<file path="src/rtl/mem_stage_defs_pkg.sv">
// rtl/mem_stage_defs_pkg.sv - shared size/state encodings for the memory-access stage
package mem_stage_defs_pkg;

    localparam int DEFAULT_MEM_WORDS = 256;

    localparam logic [1:0] SZ_BYTE = 2'd0;
    localparam logic [1:0] SZ_HALF = 2'd1;
    localparam logic [1:0] SZ_WORD = 2'd2;
    localparam logic [1:0] SZ_RSVD = 2'd3;

    typedef enum logic [2:0] {
        ST_IDLE    = 3'd0,
        ST_ACCESS  = 3'd1,
        ST_MERGE   = 3'd2,
        ST_CAPTURE = 3'd3,
        ST_RESP    = 3'd4
    } lsu_state_e;

endpackage

</file>
<file path="src/rtl/lsu_lane_align.sv">
// rtl/lsu_lane_align.sv - byte/half lane merge for stores and lane extract for loads
// Ports:
//   mem_word    in  32  word read from memory
//   wdata       in  32  right-aligned store data
//   size        in  2   access size (byte/half/word)
//   offset      in  2   byte offset within the word (addr[1:0])
//   is_signed   in  1   sign-extend loaded lane
//   merged_word out 32  mem_word with the addressed lane replaced by wdata
//   load_data   out 32  addressed lane of mem_word, extended to 32 bits
module lsu_lane_align
    import mem_stage_defs_pkg::*;
(
    input  logic [31:0] mem_word,
    input  logic [31:0] wdata,
    input  logic [1:0]  size,
    input  logic [1:0]  offset,
    input  logic        is_signed,
    output logic [31:0] merged_word,
    output logic [31:0] load_data
);

    logic [7:0]  byte_lane;
    logic [15:0] half_lane;

    always_comb begin
        merged_word = mem_word;
        case (size)
            SZ_BYTE: merged_word[{offset, 3'b000} +: 8]        = wdata[7:0];
            SZ_HALF: merged_word[{offset[1], 4'b0000} +: 16]   = wdata[15:0];
            default: merged_word = wdata;
        endcase
    end

    always_comb begin
        byte_lane = mem_word[{offset, 3'b000} +: 8];
        half_lane = mem_word[{offset[1], 4'b0000} +: 16];
        case (size)
            SZ_BYTE: load_data = {{24{is_signed & byte_lane[7]}}, byte_lane};
            SZ_HALF: load_data = {{16{is_signed & half_lane[15]}}, half_lane};
            default: load_data = mem_word;
        endcase
    end

endmodule

</file>
<file path="src/rtl/load_store_unit.sv">
// rtl/load_store_unit.sv - single-outstanding load/store stage with RMW sub-word stores
// Ports:
//   clk, reset                       clock, async active-high reset
//   req_valid/req_ready              request handshake (ready only in IDLE)
//   req_write/size/signed/addr/wdata request fields, held by producer until accepted
//   resp_valid/resp_ready            response handshake
//   resp_rdata/resp_error            load result / error flag, stable while resp_valid
//   mem_write_enable/address/write_data  synchronous memory write port + word address
//   mem_read_data                    registered memory read data (one cycle after address)
module load_store_unit
    import mem_stage_defs_pkg::*;
#(
    parameter int MEM_WORDS = DEFAULT_MEM_WORDS
) (
    input  logic        clk,
    input  logic        reset,
    input  logic        req_valid,
    output logic        req_ready,
    input  logic        req_write,
    input  logic [1:0]  req_size,
    input  logic        req_signed,
    input  logic [31:0] req_addr,
    input  logic [31:0] req_wdata,
    output logic        resp_valid,
    input  logic        resp_ready,
    output logic [31:0] resp_rdata,
    output logic        resp_error,
    output logic        mem_write_enable,
    output logic [31:0] mem_address,
    output logic [31:0] mem_write_data,
    input  logic [31:0] mem_read_data
);

    localparam logic [32:0] ADDR_LIMIT = 33'(4 * MEM_WORDS);

    lsu_state_e  state_q, state_d;
    logic        write_q, write_d;
    logic [1:0]  size_q, size_d;
    logic        signed_q, signed_d;
    logic [31:0] addr_q, addr_d;
    logic [31:0] wdata_q, wdata_d;
    logic [31:0] resp_rdata_q, resp_rdata_d;
    logic        resp_error_q, resp_error_d;

    logic        req_error;
    logic [31:0] merged_word;
    logic [31:0] load_data;

    lsu_lane_align u_lane_align (
        .mem_word    (mem_read_data),
        .wdata       (wdata_q),
        .size        (size_q),
        .offset      (addr_q[1:0]),
        .is_signed   (signed_q),
        .merged_word (merged_word),
        .load_data   (load_data)
    );

    // Checked on the live request so an error goes straight to RESP without touching memory.
    always_comb begin
        req_error = (req_size == SZ_RSVD)
                 || (req_size == SZ_HALF && req_addr[0])
                 || (req_size == SZ_WORD && req_addr[1:0] != 2'b00)
                 || ({1'b0, req_addr} >= ADDR_LIMIT);
    end

    always_comb begin
        state_d          = state_q;
        write_d          = write_q;
        size_d           = size_q;
        signed_d         = signed_q;
        addr_d           = addr_q;
        wdata_d          = wdata_q;
        resp_rdata_d     = resp_rdata_q;
        resp_error_d     = resp_error_q;
        req_ready        = 1'b0;
        resp_valid       = 1'b0;
        mem_write_enable = 1'b0;
        mem_write_data   = 32'd0;
        mem_address      = {2'b00, addr_q[31:2]};

        case (state_q)
            ST_IDLE: begin
                req_ready   = 1'b1;
                mem_address = 32'd0;
                if (req_valid) begin
                    write_d      = req_write;
                    size_d       = req_size;
                    signed_d     = req_signed;
                    addr_d       = req_addr;
                    wdata_d      = req_wdata;
                    resp_rdata_d = 32'd0;
                    resp_error_d = req_error;
                    state_d      = req_error ? ST_RESP : ST_ACCESS;
                end
            end
            ST_ACCESS: begin
                if (write_q && size_q == SZ_WORD) begin
                    mem_write_enable = 1'b1;
                    mem_write_data   = wdata_q;
                    state_d          = ST_RESP;
                end else if (write_q) begin
                    state_d = ST_MERGE;
                end else begin
                    state_d = ST_CAPTURE;
                end
            end
            ST_MERGE: begin
                // Old word arrives this cycle; the merged word is written on the exit edge.
                mem_write_enable = 1'b1;
                mem_write_data   = merged_word;
                state_d          = ST_RESP;
            end
            ST_CAPTURE: begin
                resp_rdata_d = load_data;
                state_d      = ST_RESP;
            end
            ST_RESP: begin
                resp_valid = 1'b1;
                if (resp_ready) begin
                    state_d = ST_IDLE;
                end
            end
            default: state_d = ST_IDLE;
        endcase
    end

    always_ff @(posedge clk or posedge reset) begin
        if (reset) begin
            state_q      <= ST_IDLE;
            write_q      <= 1'b0;
            size_q       <= SZ_BYTE;
            signed_q     <= 1'b0;
            addr_q       <= 32'd0;
            wdata_q      <= 32'd0;
            resp_rdata_q <= 32'd0;
            resp_error_q <= 1'b0;
        end else begin
            state_q      <= state_d;
            write_q      <= write_d;
            size_q       <= size_d;
            signed_q     <= signed_d;
            addr_q       <= addr_d;
            wdata_q      <= wdata_d;
            resp_rdata_q <= resp_rdata_d;
            resp_error_q <= resp_error_d;
        end
    end

    assign resp_rdata = resp_rdata_q;
    assign resp_error = resp_error_q;

endmodule

</file>
<file path="config.mk">
export PLATFORM = ihp-sg13g2
export DESIGN_NAME = load_store_unit
export DESIGN_NICKNAME = d
export VERILOG_FILES = /design/src/rtl/mem_stage_defs_pkg.sv /design/src/rtl/lsu_lane_align.sv /design/src/rtl/load_store_unit.sv
export SDC_FILE = /design/constraint.sdc
export NUM_CORES = 1
export LEC_CHECK = 0
export ABC_AREA = 1
export ABC_CLOCK_PERIOD_IN_PS = 2200
export BUFFER_PORTS_ARGS = -buffer_cell sg13g2_buf_1
export CAP_MARGIN = 0
export CORE_UTILIZATION = 28
export DETAILED_ROUTE_END_ITERATION = 10
export SETUP_SLACK_MARGIN = 0.3
export SYNTH_ARGS = -nofsm -noshare
export SYNTH_HDL_FRONTEND = slang
export SYNTH_SLANG_ARGS = --single-unit
</file>
<file path="constraint.sdc">
create_clock -name clk -period 2.2 [get_ports clk]
set_clock_uncertainty 0.15 [all_clocks]
set_input_delay 0.11 -clock clk [delete_from_list [all_inputs] [get_ports clk]]
set_output_delay 0.11 -clock clk [all_outputs]
set_load 0.01 [all_outputs]
</file>
### Word-level counts from Yosys, hierarchy flattened

Cells that the tools add are included.

* shift operators: 6
* reduce and logical (&&, ||, !) cells: 14
* add/subtract/negate cells: 2
* muxes and demuxes: 19
* equality and inequality tests: 11
* $lt $le $gt $ge: 1
* bitwise operators: 2

Operators with widths (number)
* one-hot mux 32 bit (2 select lines): 4
* bitwise mux 32 bit: 2
* two-way mux 32 bit: 2
* greater-or-equal comparator 32 x 11 -> 1 bit, second input constant: 1
* variable shift 16 x 7 -> 32 bit, first input constant: 1
* variable shift 8 x 7 -> 32 bit, first input constant: 1
* variable part select 16 x 7 -> 32 bit: 1
* variable part select 32 x 6 -> 16 bit: 1
* variable part select 32 x 6 -> 8 bit: 1
* variable part select 8 x 7 -> 32 bit: 1
* two-way mux 30 bit: 1
* negator 5 -> 7 bit: 2
* two-way mux 3 bit: 4
* one-hot mux 3 bit (4 select lines): 1
* == test 2 bit, second input constant: 3
* == test 3 x 2 -> 1 bit, second input constant: 2
* AND reduction 2 bit: 3
* == test 2 x 1 -> 1 bit, second input constant: 2
* two-way mux 1 bit: 4
* != test 2 bit, second input constant: 2
* nonzero test 2 bit: 2
* == test 3 x 1 -> 1 bit, second input constant: 1
* == test 3 bit, second input constant: 1
* logical AND 1 bit: 3
* 6 further kinds: 9

* output and inout bits: 100
* word-level logic and storage cells: 63
* register bits after elaboration: 104
* bits of input ports: 104

### Logic depth before layout (Yosys ltp)

Gate-level depths: netlist of the first run.

* word-level depth: 8
* gate-level depth with buffers: 12
* mapped depth without buffers: 10

### Modules after synthesis

From an unflattened synthesis of the first run, not the netlist that was laid out.

* cell total of the unflattened synthesis: 854
* area total of the unflattened synthesis: 11293.8 um2

By module, submodules not included
* load_store_unit: cells an instance 593, area an instance 8963.1 um2, seq. area each 5094.8 um2, instances 1
* lsu_lane_align: cells an instance 261, area an instance 2330.6 um2, seq. area each 0.0 um2, instances 1

### Least setup slack after synthesis of the first run

OpenSTA, ideal clock, no wires.

* path kind: reg-to-output
* from: register size_q[1]
* to: output port mem_write_data[0]
* path slack: 963 ps
* cell stages (with the launch flop): 10
* path buffers: 2
* arrival: 977 ps
* required time: 1940 ps
* cell sequence: dfrbpq_1 -> nor2_2 -> buf_8 -> inv_4 -> nor2_1 -> buf_4 -> nor2_2 -> a21o_1 -> inv_4 -> o21ai_1

* word-level cells in the longest chain between the ends: 4
* elaborated cells between the ends (all ways): 7
* those cells by class: eq/ne: 2; mux: 3; reduce/logical: 2

Ends and longest elaborated chain
* start: declaration: line load_store_unit.sv:38 `logic [1:0] size_q, size_d;`
* start signal: assignment: line load_store_unit.sv:141 `size_q <= size_d;`
* == test 2 bit: line load_store_unit.sv:98 `if (write_q && size_q == SZ_WORD) begin`
* logical AND 1 bit: line load_store_unit.sv:98
* two-way mux 32 bit: line load_store_unit.sv:98
* one-hot mux 32 bit (2 select lines) *: line load_store_unit.sv:82 `case (state_q)`
* end: declaration: line load_store_unit.sv:30 `output logic [31:0] mem_write_data,`

Every way passes the cells marked *; elsewhere a longest branch is shown, timed or not.

### Final worst setup path of the first run

* from: register size_q[0]
* to: output port mem_write_data[28]

The elaborated chain is that of the path after synthesis.

==> results by group, run 1 <==
Synth
  • Top cell type by total area after synthesis: dfrbpq_1
  • Synth top area share: 0.469
  • Top_reg_cell synth: dfrbpq_1
  • Avg Inst Size Synth: 14.2 um2
  • Synth Register Bits: 104
  • Post-Syn Area: 0.0109 mm2
  • Most frequent cell after synthesis: nand2_1
  • Number of synthesis warnings: 1
  • Post-Syn Instances: 765
  • Top cells by area, synth: dfrbpq_1, nand2_1, o21ai_1, mux2_1, a21oi_1
  • Post-synth top cells: nand2_1, dfrbpq_1, o21ai_1, inv_1, a21oi_1
  • Register area share after synthesis: 0.469
  • Synth unique cells: 26

CTS
  • CTS tree: built
  • Clk root buf: buf_8
  • Clk slew on worst S/H paths: about 0.030 ns
  • CTS max path bufs: 2
  • # clock sinks: 104
  • CTS H-tree depth: 4
  • Number of CTS-inserted buffers: 17
  • Worst skew pair latency: approximately 0.31 ns

Critical path
  • CP max FO: 7
  • CP bufs+invs: 2
  • Cells along the critical path: nor2_2 > buf_1 > a22oi_1 > o21ai_1 > nand2_1 > o21ai_1 > buf_1
  • CP required: 1.94 ns
  • Delay of the slowest cell on the worst path: 0.22 ns
  • Endpoint class of the critical path: output pin
  • Critical path type: flop to output pin
  • Top delay family on crit path: compound AO/OA/AOI/OAI gates
  • Critical Path Start Type: flop
  • Critical-path top delay cell: dfrbpq_1
  • WP data arrival: around 1.6 ns

Power and ir drop
  • P per Cell Area: between 500 and 600 mW/mm2
  • Max IR drop VDD: between 15 and 20 mV
  • Leak: 1.53 uW

Cells and area
  • Fin util: 0.387
  • Post-Layout Inst Area: approximately 0.015 mm2
  • # diodes: 0
  • Share of post-route cells with drive strength above 1: 0.0690
  • Layout Cells excl Fill: around 1,100
  • NumNets Final: roughly 1,200
  • Area delta synth->final: 35.0%

Die
  • Tap Cells: 0
  • Core ar.: 0.0378 mm2
  • Die height: about 230 um
  • Die width: 232 um
  • Die ar.: 0.0538 mm2
  • Initial Util: 0.287
  • Total I/O pin count: ~200
  • # rows: 51

Route
  • Vias: between 6,000 and 7,000
  • Routed Antenna Nets: 0
  • Final wirelength: 32.1 mm
  • 1st-iter DRT viols: 391
  • DRC errors left: 0
  • Wire per inst: ~29 um
  • Total iterations of the first detailed-routing run: 5
  • Via density: 5.66

STA
  • Final Hold Viols: 0
  • # setup viols final: 0
  • Final setup TNS: 0 ns
  • Rel. slew slack: 0.853
  • Max-slew violations: 0
  • Period utilization: 0.828
  • Achievable Freq: 549 MHz
  • RSZ-0062 raised after global routing: yes
  • Max-fanout violation count: 1
  • Min Tclk post-route: 1.82 ns
  • Worst-Margin Slew: about 0.37 ns

Global routing
  • Vias in the first global route: 6,538
  • Pin count of the biggest net entering global routing: 17
  • First-pass GRT wire length: 47.2 mm
  • Initial antenna violation count: 0
  • All-layer global routing usage: 0.0780
  • Total grt overflow: 0

Job
  • Max-cap viol count: 0

Placed design
  • HPWL after DPL: 26.0 mm
  • Inst Count DP: about 1,000
  • Placed Area: between 0.01 and 0.015 mm2
  • I/O Buffers: ~200
  • GPL Wtd Cong: roughly 0.54

Outcome
  • Failing checks: max-fanout violations
  • Status: finished with violations

Worst hold path
  • Hold Path Class: primary input to flop
## per-stage QoR
| stage | setup WS [ns] | hold slack (ns) | total power (uW) |
|---|---|---|---|
| 2_1_floorplan | 0.822 | 0.0594 | 5260 |
| 3_3_place_gp | 0.483 | 0.124 | 5910 |
| 3_5_place_dp | 0.520 | 0.127 | 5940 |
| 4_1_cts | 0.295 | 0.00710 | 7780 |
| 5_1_grt | 0.276 | 0.00183 | 8220 |
| 6_report | 0.377 | 0.0133 | 7800 |
## registers in the layout, indices dropped and copies added (netlist names)
| register | cells |
|---|---|
| size_q | 2 |
| addr_q | 32 |
| state_q | 3 |
| resp_rdata | 32 |
| resp_error | 1 |
| signed_q | 1 |
| wdata_q | 32 |
| write_q | 1 |
## tightest hold or removal path: cells and delay by family
kind                   cells  cell delay [ns]
buffers and inverters      1             0.10
and+or+nand+nor            4             0.24
## layer usage
layer   track usage  up-vias  wire length [um]
Metal4      0.00300        4              1560
Metal1            -     3254                 -
Metal5            0        -                 7
Metal2        0.190     2846             16300
Metal3        0.126      207             14300
## final cells by class
class	count	area, um2
clock buffer	17	749
clock inverter	8	43.5
fill	2474	23200
inverter	80	472
multi-input combinational	535	4840
sequential	104	5100
tie	2	14.5
timing repair buffer	370	3430
## final timing paths
| check | from | end | slack [ns] | cells past startpoint |
|---|---|---|---|---|
| worst max-delay path | size_q[0] | mem_write_data[28] | 0.38 | 7 |
| worst max register to register | state_q[2] | addr_q[27] | 0.48 | 9 |
| min in group asynchronous | reset | wdata_q[15] | 0.05 | 3 |
| max in group asynchronous | reset | addr_q[5] | 1.42 | 5 |
| worst min-delay path | mem_read_data[22] | resp_rdata[22] | 0.01 | 5 |
| worst min register to register | resp_rdata[4] | resp_rdata[4] | 0.14 | 2 |
## placed cells by master, fill, tap and decap left out, drive strengths merged
cell         instances
a21o                 1
a21oi               46
a22oi               31
and2                 1
and3                 1
buf                307
dfrbpq             104
dlygate4sd3         80
inv                 88
mux2                24
nand2              208
nand2b              21
nand3               26
nor2                48
nor2b               29
nor3                14
o21ai               85
tielo                2
## logic make-up (layout without fill, tap and decap cells)
group / Yosys count / after routing / synth area share
mux: 24 / 24 / 0.0401
buf+inv: 125 / 475 / 0.0879
other cells: 1 / 2 / 0.000669
simple gates: 348 / 348 / 0.260
flops: 104 / 104 / 0.469
compound gates: 163 / 163 / 0.142
## power by group
group	switching (uW)	internal [uW]
Clock	585	1100
Sequential	247	3400
Combinational	1470	986
Total	2310	5490
## repair_timing
action	4_1_cts	5_1_grt
hold endpoints to repair	76	4
resized for setup	5	10
hold buffers	77	3
pin swaps	2	5
endpoints found under the setup margin	17	23
setup buffers	3	8
Note: power is estimated with default switching activity, not from simulation.
==> inputs of run 2 (changes only) <==
--- a/config.mk
+++ b/config.mk
@@ -5,8 +5,8 @@
 export SDC_FILE = /design/constraint.sdc
 export NUM_CORES = 1
 export LEC_CHECK = 0
-export ABC_AREA = 1
-export ABC_CLOCK_PERIOD_IN_PS = 2200
+export ABC_AREA = 0
+export ABC_CLOCK_PERIOD_IN_PS = 1750
 export BUFFER_PORTS_ARGS = -buffer_cell sg13g2_buf_1
 export CAP_MARGIN = 0
 export CORE_UTILIZATION = 28
==> constraint.sdc (replaced) <==
create_clock -name clk -period 1.75 [get_ports clk]
set_clock_uncertainty 0.15 [all_clocks]
set_input_delay 0.0875 -clock clk [delete_from_list [all_inputs] [get_ports clk]]
set_output_delay 0.0875 -clock clk [all_outputs]
set_load 0.01 [all_outputs]
==> results by group, run 2 <==
Die
  • Tap Cells: 0 (unchanged)
  • Initial Util: 0.285 (-0.00138)
  • Die width: 227 um (-2.0%)
  • Die ar.: 0.0517 mm2 (-3.9%)
  • Die height: 227 um (-2.0%)
  • # rows: 50 (-2.0%)
  • Core ar.: 0.0363 mm2 (-4.1%)
  • Total I/O pin count: 204 (unchanged)

Synth
  • Number of synthesis warnings: 1 (unchanged)
  • Synth unique cells: 30 (+15%)
  • Simple-gate share of the synthesized area: 0.130 (-0.131)
  • Top cells by area, synth: dfrbpq_1, mux2_1, a22oi_1, nor2b_1, nand2_1
  • Combinational family with the most area after synthesis: multiplexers
  • Post-synthesis mux area share: 0.161 (+0.121)
  • Top cell type by total area after synthesis: dfrbpq_1
  • Post-synth top cells: dfrbpq_1, a22oi_1, mux2_1, inv_1, nand2_1
  • Compound-Gate Fraction of Synth Area: 0.145 (+0.00308)
  • Most frequent cell after synthesis: dfrbpq_1
  • Top_reg_cell synth: dfrbpq_1
  • Register area share after synthesis: 0.492 (+0.0227)
  • Synth Register Bits: 104 (unchanged)
  • Post-Syn Instances: 592 (-23%)
  • Avg Inst Size Synth: 17.5 um2 (+23%)
  • Post-Syn Area: 0.0104 mm2 (-4.6%)
  • Synth top area share: 0.492 (+0.0227)
  • Xor and xnor area share after synthesis: 0 (unchanged)

Critical path
  • CP max FO: 5 (-2)
  • Endpoint class of the critical path: flop
  • CP required: 1.76 ns (-0.18 ns)
  • Cells on worst reg2reg path: 16 (+7)
  • Critical Path Start Type: flop
  • Delay of the slowest cell on the worst path: 0.21 ns (about the same)
  • Critical path type: flop to flop
  • Most Frequent Cell on Critical Path: buf_1
  • WP data arrival: 1.72 ns (+0.16 ns)
  • Top delay family on crit path: buffers and inverters
  • Cells along the critical path: or2_1 > buf_1 > buf_1 > buf_1 > buf_1 > buf_1 > buf_1 > buf_1 > buf_1 > buf_1 > buf_1 > buf_1 > buf_1 > buf_1 > buf_1 > nor3_1
  • Critical-path top delay cell: dfrbpq_2
  • Critical Path Stages: 16 (+9)
  • CP bufs+invs: 14 (+12)

STA
  • Final worst setup slack: 0.0438 ns (-0.334 ns)
  • RSZ-0062 raised after global routing: yes
  • Max-slew violations: 0 (unchanged)
  • Achievable Freq: just under 600 MHz
  • Final Hold Viols: 0 (unchanged)
  • Min Tclk post-route: about 1.7 ns
  • Max-fanout violation count: 1 (unchanged)
  • Worst-Margin Slew: 0.285 ns (-0.0831 ns)
  • Min Hold Slack: 0.0270 ns (+0.0137 ns)
  • # setup viols final: 0 (unchanged)
  • Rel. slew slack: 0.886 (+0.0332)
  • Period utilization: 0.975

Route
  • DR WL Metal4: 2.25 mm (+44%)
  • DRC errors left: 0 (unchanged)
  • Via density: 6.18 (+9.4%)
  • Wire per inst: 33.4 um (+16%)
  • WL Metal2: 17.4 mm (+6.6%)
  • Vias: 6,240 (-1.1%)
  • 1st-iter DRT viols: 457 (+17%)
  • Routed Antenna Nets: 0 (unchanged)
  • Final wirelength: 33.7 mm (+4.8%)
  • Total iterations of the first detailed-routing run: 5 (unchanged)
  • Wire length on Metal3: 14.0 mm (-1.8%)

CTS
  • CTS H-tree depth: 4 (unchanged)
  • Clk slew on worst S/H paths: 0.03 ns (about the same)
  • CTS max path bufs: 2 (unchanged)
  • CTS tree: built
  • Number of CTS-inserted buffers: 17 (unchanged)
  • Worst skew pair latency: 0.30 ns (about the same)
  • # clock sinks: 104 (unchanged)
  • Clk root buf: buf_8

Placed design
  • Post-place setup slack: 0.110 ns (-0.410 ns)
  • GPL Wtd Cong: 0.549 (+1.2%)
  • Inst Count DP: 823 (-18%)
  • I/O Buffers: 201 (unchanged)
  • HPWL after DPL: 25.4 mm (-2.4%)

Power and ir drop
  • Max IR drop VDD: 21.2 mV (+38%)
  • Leak: 1.43 uW (-6.2%)
  • P per Cell Area: 490 mW/mm2 (-8.0%)

Worst hold path
  • Hold Path Class: primary input to flop
  • Hold Crit Depth: 3 (-2)

Cells and area
  • Area delta synth->final: 49.7%
  • NumNets Final: 1,107 (-8.8%)
  • Commonest non-fill, non-tap cells in the layout: buf_1, a22oi_1, dlygate4sd3_1
  • Layout Cells excl Fill: 1,009 (-9.6%)
  • Share of post-route cells with drive strength above 1: 0.156 (+0.0866)
  • # diodes: 0 (unchanged)
  • Fin util: 0.427 (+0.0402)
  • Most common cell after layout, fill and taps aside: buf_1

Global routing
  • First-pass GRT wire length: 48.3 mm (+2.3%)
  • Initial antenna violation count: 0 (unchanged)
  • Pin count of the biggest net entering global routing: 17 (unchanged)
  • All-layer global routing usage: 0.0843 (+0.00628)
  • Total grt overflow: 0 (unchanged)
  • Vias in the first global route: 6,248 (-4.4%)

Outcome
  • Status: finished with violations
  • Failing checks: max-fanout violations

Job
  • Max-cap viol count: 0 (unchanged)
==> run 2: worst paths after layout <==
kind | from | end | slack, ns
worst max-delay path | state_q[2] | state_q[1] | 0.04
worst min-delay path | mem_read_data[15] | resp_rdata[15] | 0.03
max in group asynchronous | reset | wdata_q[1] | 0.66
min in group asynchronous | reset | resp_rdata[28] | 0.38
worst min register to register | resp_rdata[14] | resp_rdata[14] | 0.14
worst max register to register | state_q[2] | state_q[1] | 0.04
==> run 2: kinds of logic after synthesis <==
logic type             count (synthesis)
other                                  1
muxes                                 91
buffers and inverters                 99
and+or+nand+nor                      155
DFF                                  104
AOI/OAI and AO/OA                    142
==> run 2: area by class of cell <==
class	instances	area, um2
clock buffers	17	749
clock inverters	8	43.5
fillers	2163	20800
inverters	49	274
multi-input cells	388	4600
flip-flops and latches	104	5110
tie cells	2	14.5
repair buffers	441	4710
==> run 2: layer usage <==
| metal | GRT usage | part of all wire | vias up |
|---|---|---|---|
| Metal3 | 0.127 | 0.42 | 300 |
| Metal2 | 0.216 | 0.52 | 2930 |
| Metal1 | - | - | 3001 |
| Metal4 | 0.00431 | 0.067 | 9 |
| Metal5 | 0 | 0.0014 | - |
==> run 2: timing repair <==
action | in CTS | in global routing
setup buffers | 26 | 35
cloned | 0 | 0
endpoints found under the setup margin | 89 | 114
hold buffers | 100 | 0
pin swaps | 24 | 24
endpoints found under the hold margin | 100 | 0
gates resized for setup | 100 | 55
==> run 2: report_power, final <==
group / total [uW] / internal (uW) / switching, uW
clock network: 2100 / 1380 / 714
registers: 3840 / 3650 / 194
logic: 1660 / 923 / 735
==> run 2: worst reg2reg max path, delay by kind of cell, from the launching register on <==
family,cells,stage delay (ns)
and+or+nand+nor,2,0.26
DFF,1,0.21
buffers and inverters,14,0.97
==> run 2: stage by stage <==
step	cell area [um2]	power, uW	setup TNS, ns
after floorplan	10400	4720	0
after global placement	12000	5110	0
after detailed placement	12000	5120	0
after CTS	15000	7510	0
after global routing	15500	7870	-0.0733
final	15500	7600	0
==> inputs of run 3 (changes only) <==
--- a/config.mk
+++ b/config.mk
@@ -11,6 +11,7 @@
 export CAP_MARGIN = 0
 export CORE_UTILIZATION = 28
 export DETAILED_ROUTE_END_ITERATION = 10
+export RECOVER_POWER = 50
 export SETUP_SLACK_MARGIN = 0.3
 export SYNTH_ARGS = -nofsm -noshare
 export SYNTH_HDL_FRONTEND = slang
==> results by group, run 3 (synthesis gave the netlist of run 2 again) <==
CTS
  • CTS tree: built
  • # clock sinks: 104 (unchanged)
  • Clk slew on worst S/H paths: 0.03 ns (about the same)
  • Worst skew pair latency: 0.30 ns (about the same)
  • Number of CTS-inserted buffers: 17 (unchanged)
  • CTS max path bufs: 2 (unchanged)
  • Clk root buf: buf_8
  • CTS H-tree depth: 4 (unchanged)

STA
  • Achievable Freq: 588 MHz (+0.40%)
  • Min Tclk post-route: 1.70 ns (-0.00686 ns)
  • Period utilization: 0.971 (-0.00392)
  • Final Hold Viols: 0 (unchanged)
  • RSZ-0062 raised after global routing: yes
  • Rel. slew slack: 0.889 (+0.00257)
  • Max-fanout violation count: 1 (unchanged)
  • Final worst setup slack: 0.0506 ns (+0.00686 ns)
  • Worst-Margin Slew: 0.279 ns (-0.00644 ns)
  • # setup viols final: 0 (unchanged)
  • Max-slew violations: 0 (unchanged)

Job
  • Max-cap viol count: 0 (unchanged)

Route
  • Routed Antenna Nets: 0 (unchanged)
  • DRC errors left: 0 (unchanged)
  • Via density: 6.19 (about the same)
  • Final wirelength: 33.8 mm (+0.37%)
  • Vias: 6,242 (+0.032%)
  • 1st-iter DRT viols: 413 (-9.6%)
  • Total iterations of the first detailed-routing run: 5 (unchanged)
  • Wire per inst: 33.5 um (+0.37%)

Critical path
  • Critical path type: flop to flop
  • Critical Path Start Type: flop
  • WP data arrival: 1.71 ns (about the same)
  • Endpoint class of the critical path: flop
  • CP max FO: 5 (unchanged)
  • R2R setup slack: 0.05 ns (about the same)
  • CP required: 1.76 ns (about the same)

Global routing
  • All-layer global routing usage: 0.0843 (unchanged)
  • Total grt overflow: 0 (unchanged)
  • First-pass GRT wire length: 48.3 mm (unchanged)
  • Initial antenna violation count: 0 (unchanged)
  • Pin count of the biggest net entering global routing: 17 (unchanged)
  • Vias in the first global route: 6,248 (unchanged)

Placed design
  • HPWL after DPL: 25.4 mm (unchanged)
  • Post-place setup slack: 0.110 ns (unchanged)
  • I/O Buffers: 201 (unchanged)
  • GPL Wtd Cong: 0.549 (unchanged)

Cells and area
  • # diodes: 0 (unchanged)
  • NumNets Final: 1,107 (unchanged)
  • Commonest non-fill, non-tap cells in the layout: buf_1, a22oi_1, dlygate4sd3_1
  • Area delta synth->final: 49.2%
  • Share of post-route cells with drive strength above 1: 0.145 (-0.0109)
  • Most common cell after layout, fill and taps aside: buf_1

Die
  • Die height: 227 um (unchanged)
  • Initial Util: 0.285 (unchanged)
  • # rows: 50 (unchanged)
  • Total I/O pin count: 204 (unchanged)
  • Die width: 227 um (unchanged)
  • Die ar.: 0.0517 mm2 (unchanged)
  • Core ar.: 0.0363 mm2 (unchanged)
  • Tap Cells: 0 (unchanged)

Power and ir drop
  • Max IR drop VDD: 22.1 mV (+4.5%)
  • P per Cell Area: 491 mW/mm2 (+0.24%)
  • Leak: 1.43 uW (about the same)
  • Total power: 7590 uW (about the same)

Outcome
  • Status: finished with violations
  • Failing checks: max-fanout violations

Worst hold path
  • Hold Path Class: primary input to flop
## run 3: per-stage QoR
| stage | cells | hold slack [ns] | area, um2 | TNS [ns] | util |
|---|---|---|---|---|---|
| global placement | 823 | 0.126 | 12000 | 0 | 0.330 |
| global route | 1009 | 0.0263 | 15500 | -0.0682 | 0.426 |
| CTS | 974 | 0.0110 | 15000 | 0 | 0.414 |
| floorplan | 593 | 0.0658 | 10400 | 0 | - |
| finish | 1009 | 0.0263 | 15500 | 0 | 0.426 |
| detailed placement | 823 | 0.128 | 12000 | 0 | 0.330 |
## run 3: worst paths after layout
path | from | to | depth (start not counted)
worst max-delay path | state_q[2] | state_q[1] | 16
worst min-delay path | mem_read_data[15] | resp_rdata[15] | 3
worst max register to register | state_q[2] | state_q[1] | 16
worst min register to register | resp_rdata[14] | resp_rdata[14] | 2
max in group asynchronous | reset | wdata_q[1] | 5
min in group asynchronous | reset | resp_rdata[20] | 4
## run 3: cell type report
cell class | count | area [um2]
clock buffer | 17 | 749
clock inverter | 8 | 43.5
fill | 2168 | 20800
inverter | 49 | 272
multi-input combinational | 388 | 4590
sequential | 104 | 5110
tie | 2 | 14.5
timing repair buffer | 441 | 4680
## run 3: where the power goes
group	internal, uW	switching, uW
sequential	3650	193
combinational	914	735
clock	1380	719
## run 3: layer usage
layer	track usage	vias up	routed length, um
Metal3	0.127	289	14200
Metal5	0	-	47
Metal2	0.216	2944	17500
Metal4	0.00431	8	2090
Metal1	-	3001	-
## run 3: critical path, cell delays in order, from the launching register on
cell and delay, ns:
dfrbpq_2 0.20, or2_1 0.16, buf_1 0.09, buf_1 0.06
buf_1 0.07, buf_1 0.07, buf_1 0.06, buf_1 0.07
buf_1 0.07, buf_1 0.06, buf_1 0.06, buf_1 0.06
buf_1 0.07, buf_1 0.06, buf_1 0.07, buf_1 0.07
nor3_1 0.11
## run 3: timing repair
item / 4_1_cts / 5_1_grt
hold buffers: 100 / 0
endpoints found under the hold margin: 100 / 0
pin swaps: 24 / 24
setup buffers: 26 / 35
gates cloned: 0 / 0
setup endpoints to repair: 89 / 114
gates resized for setup: 100 / 55
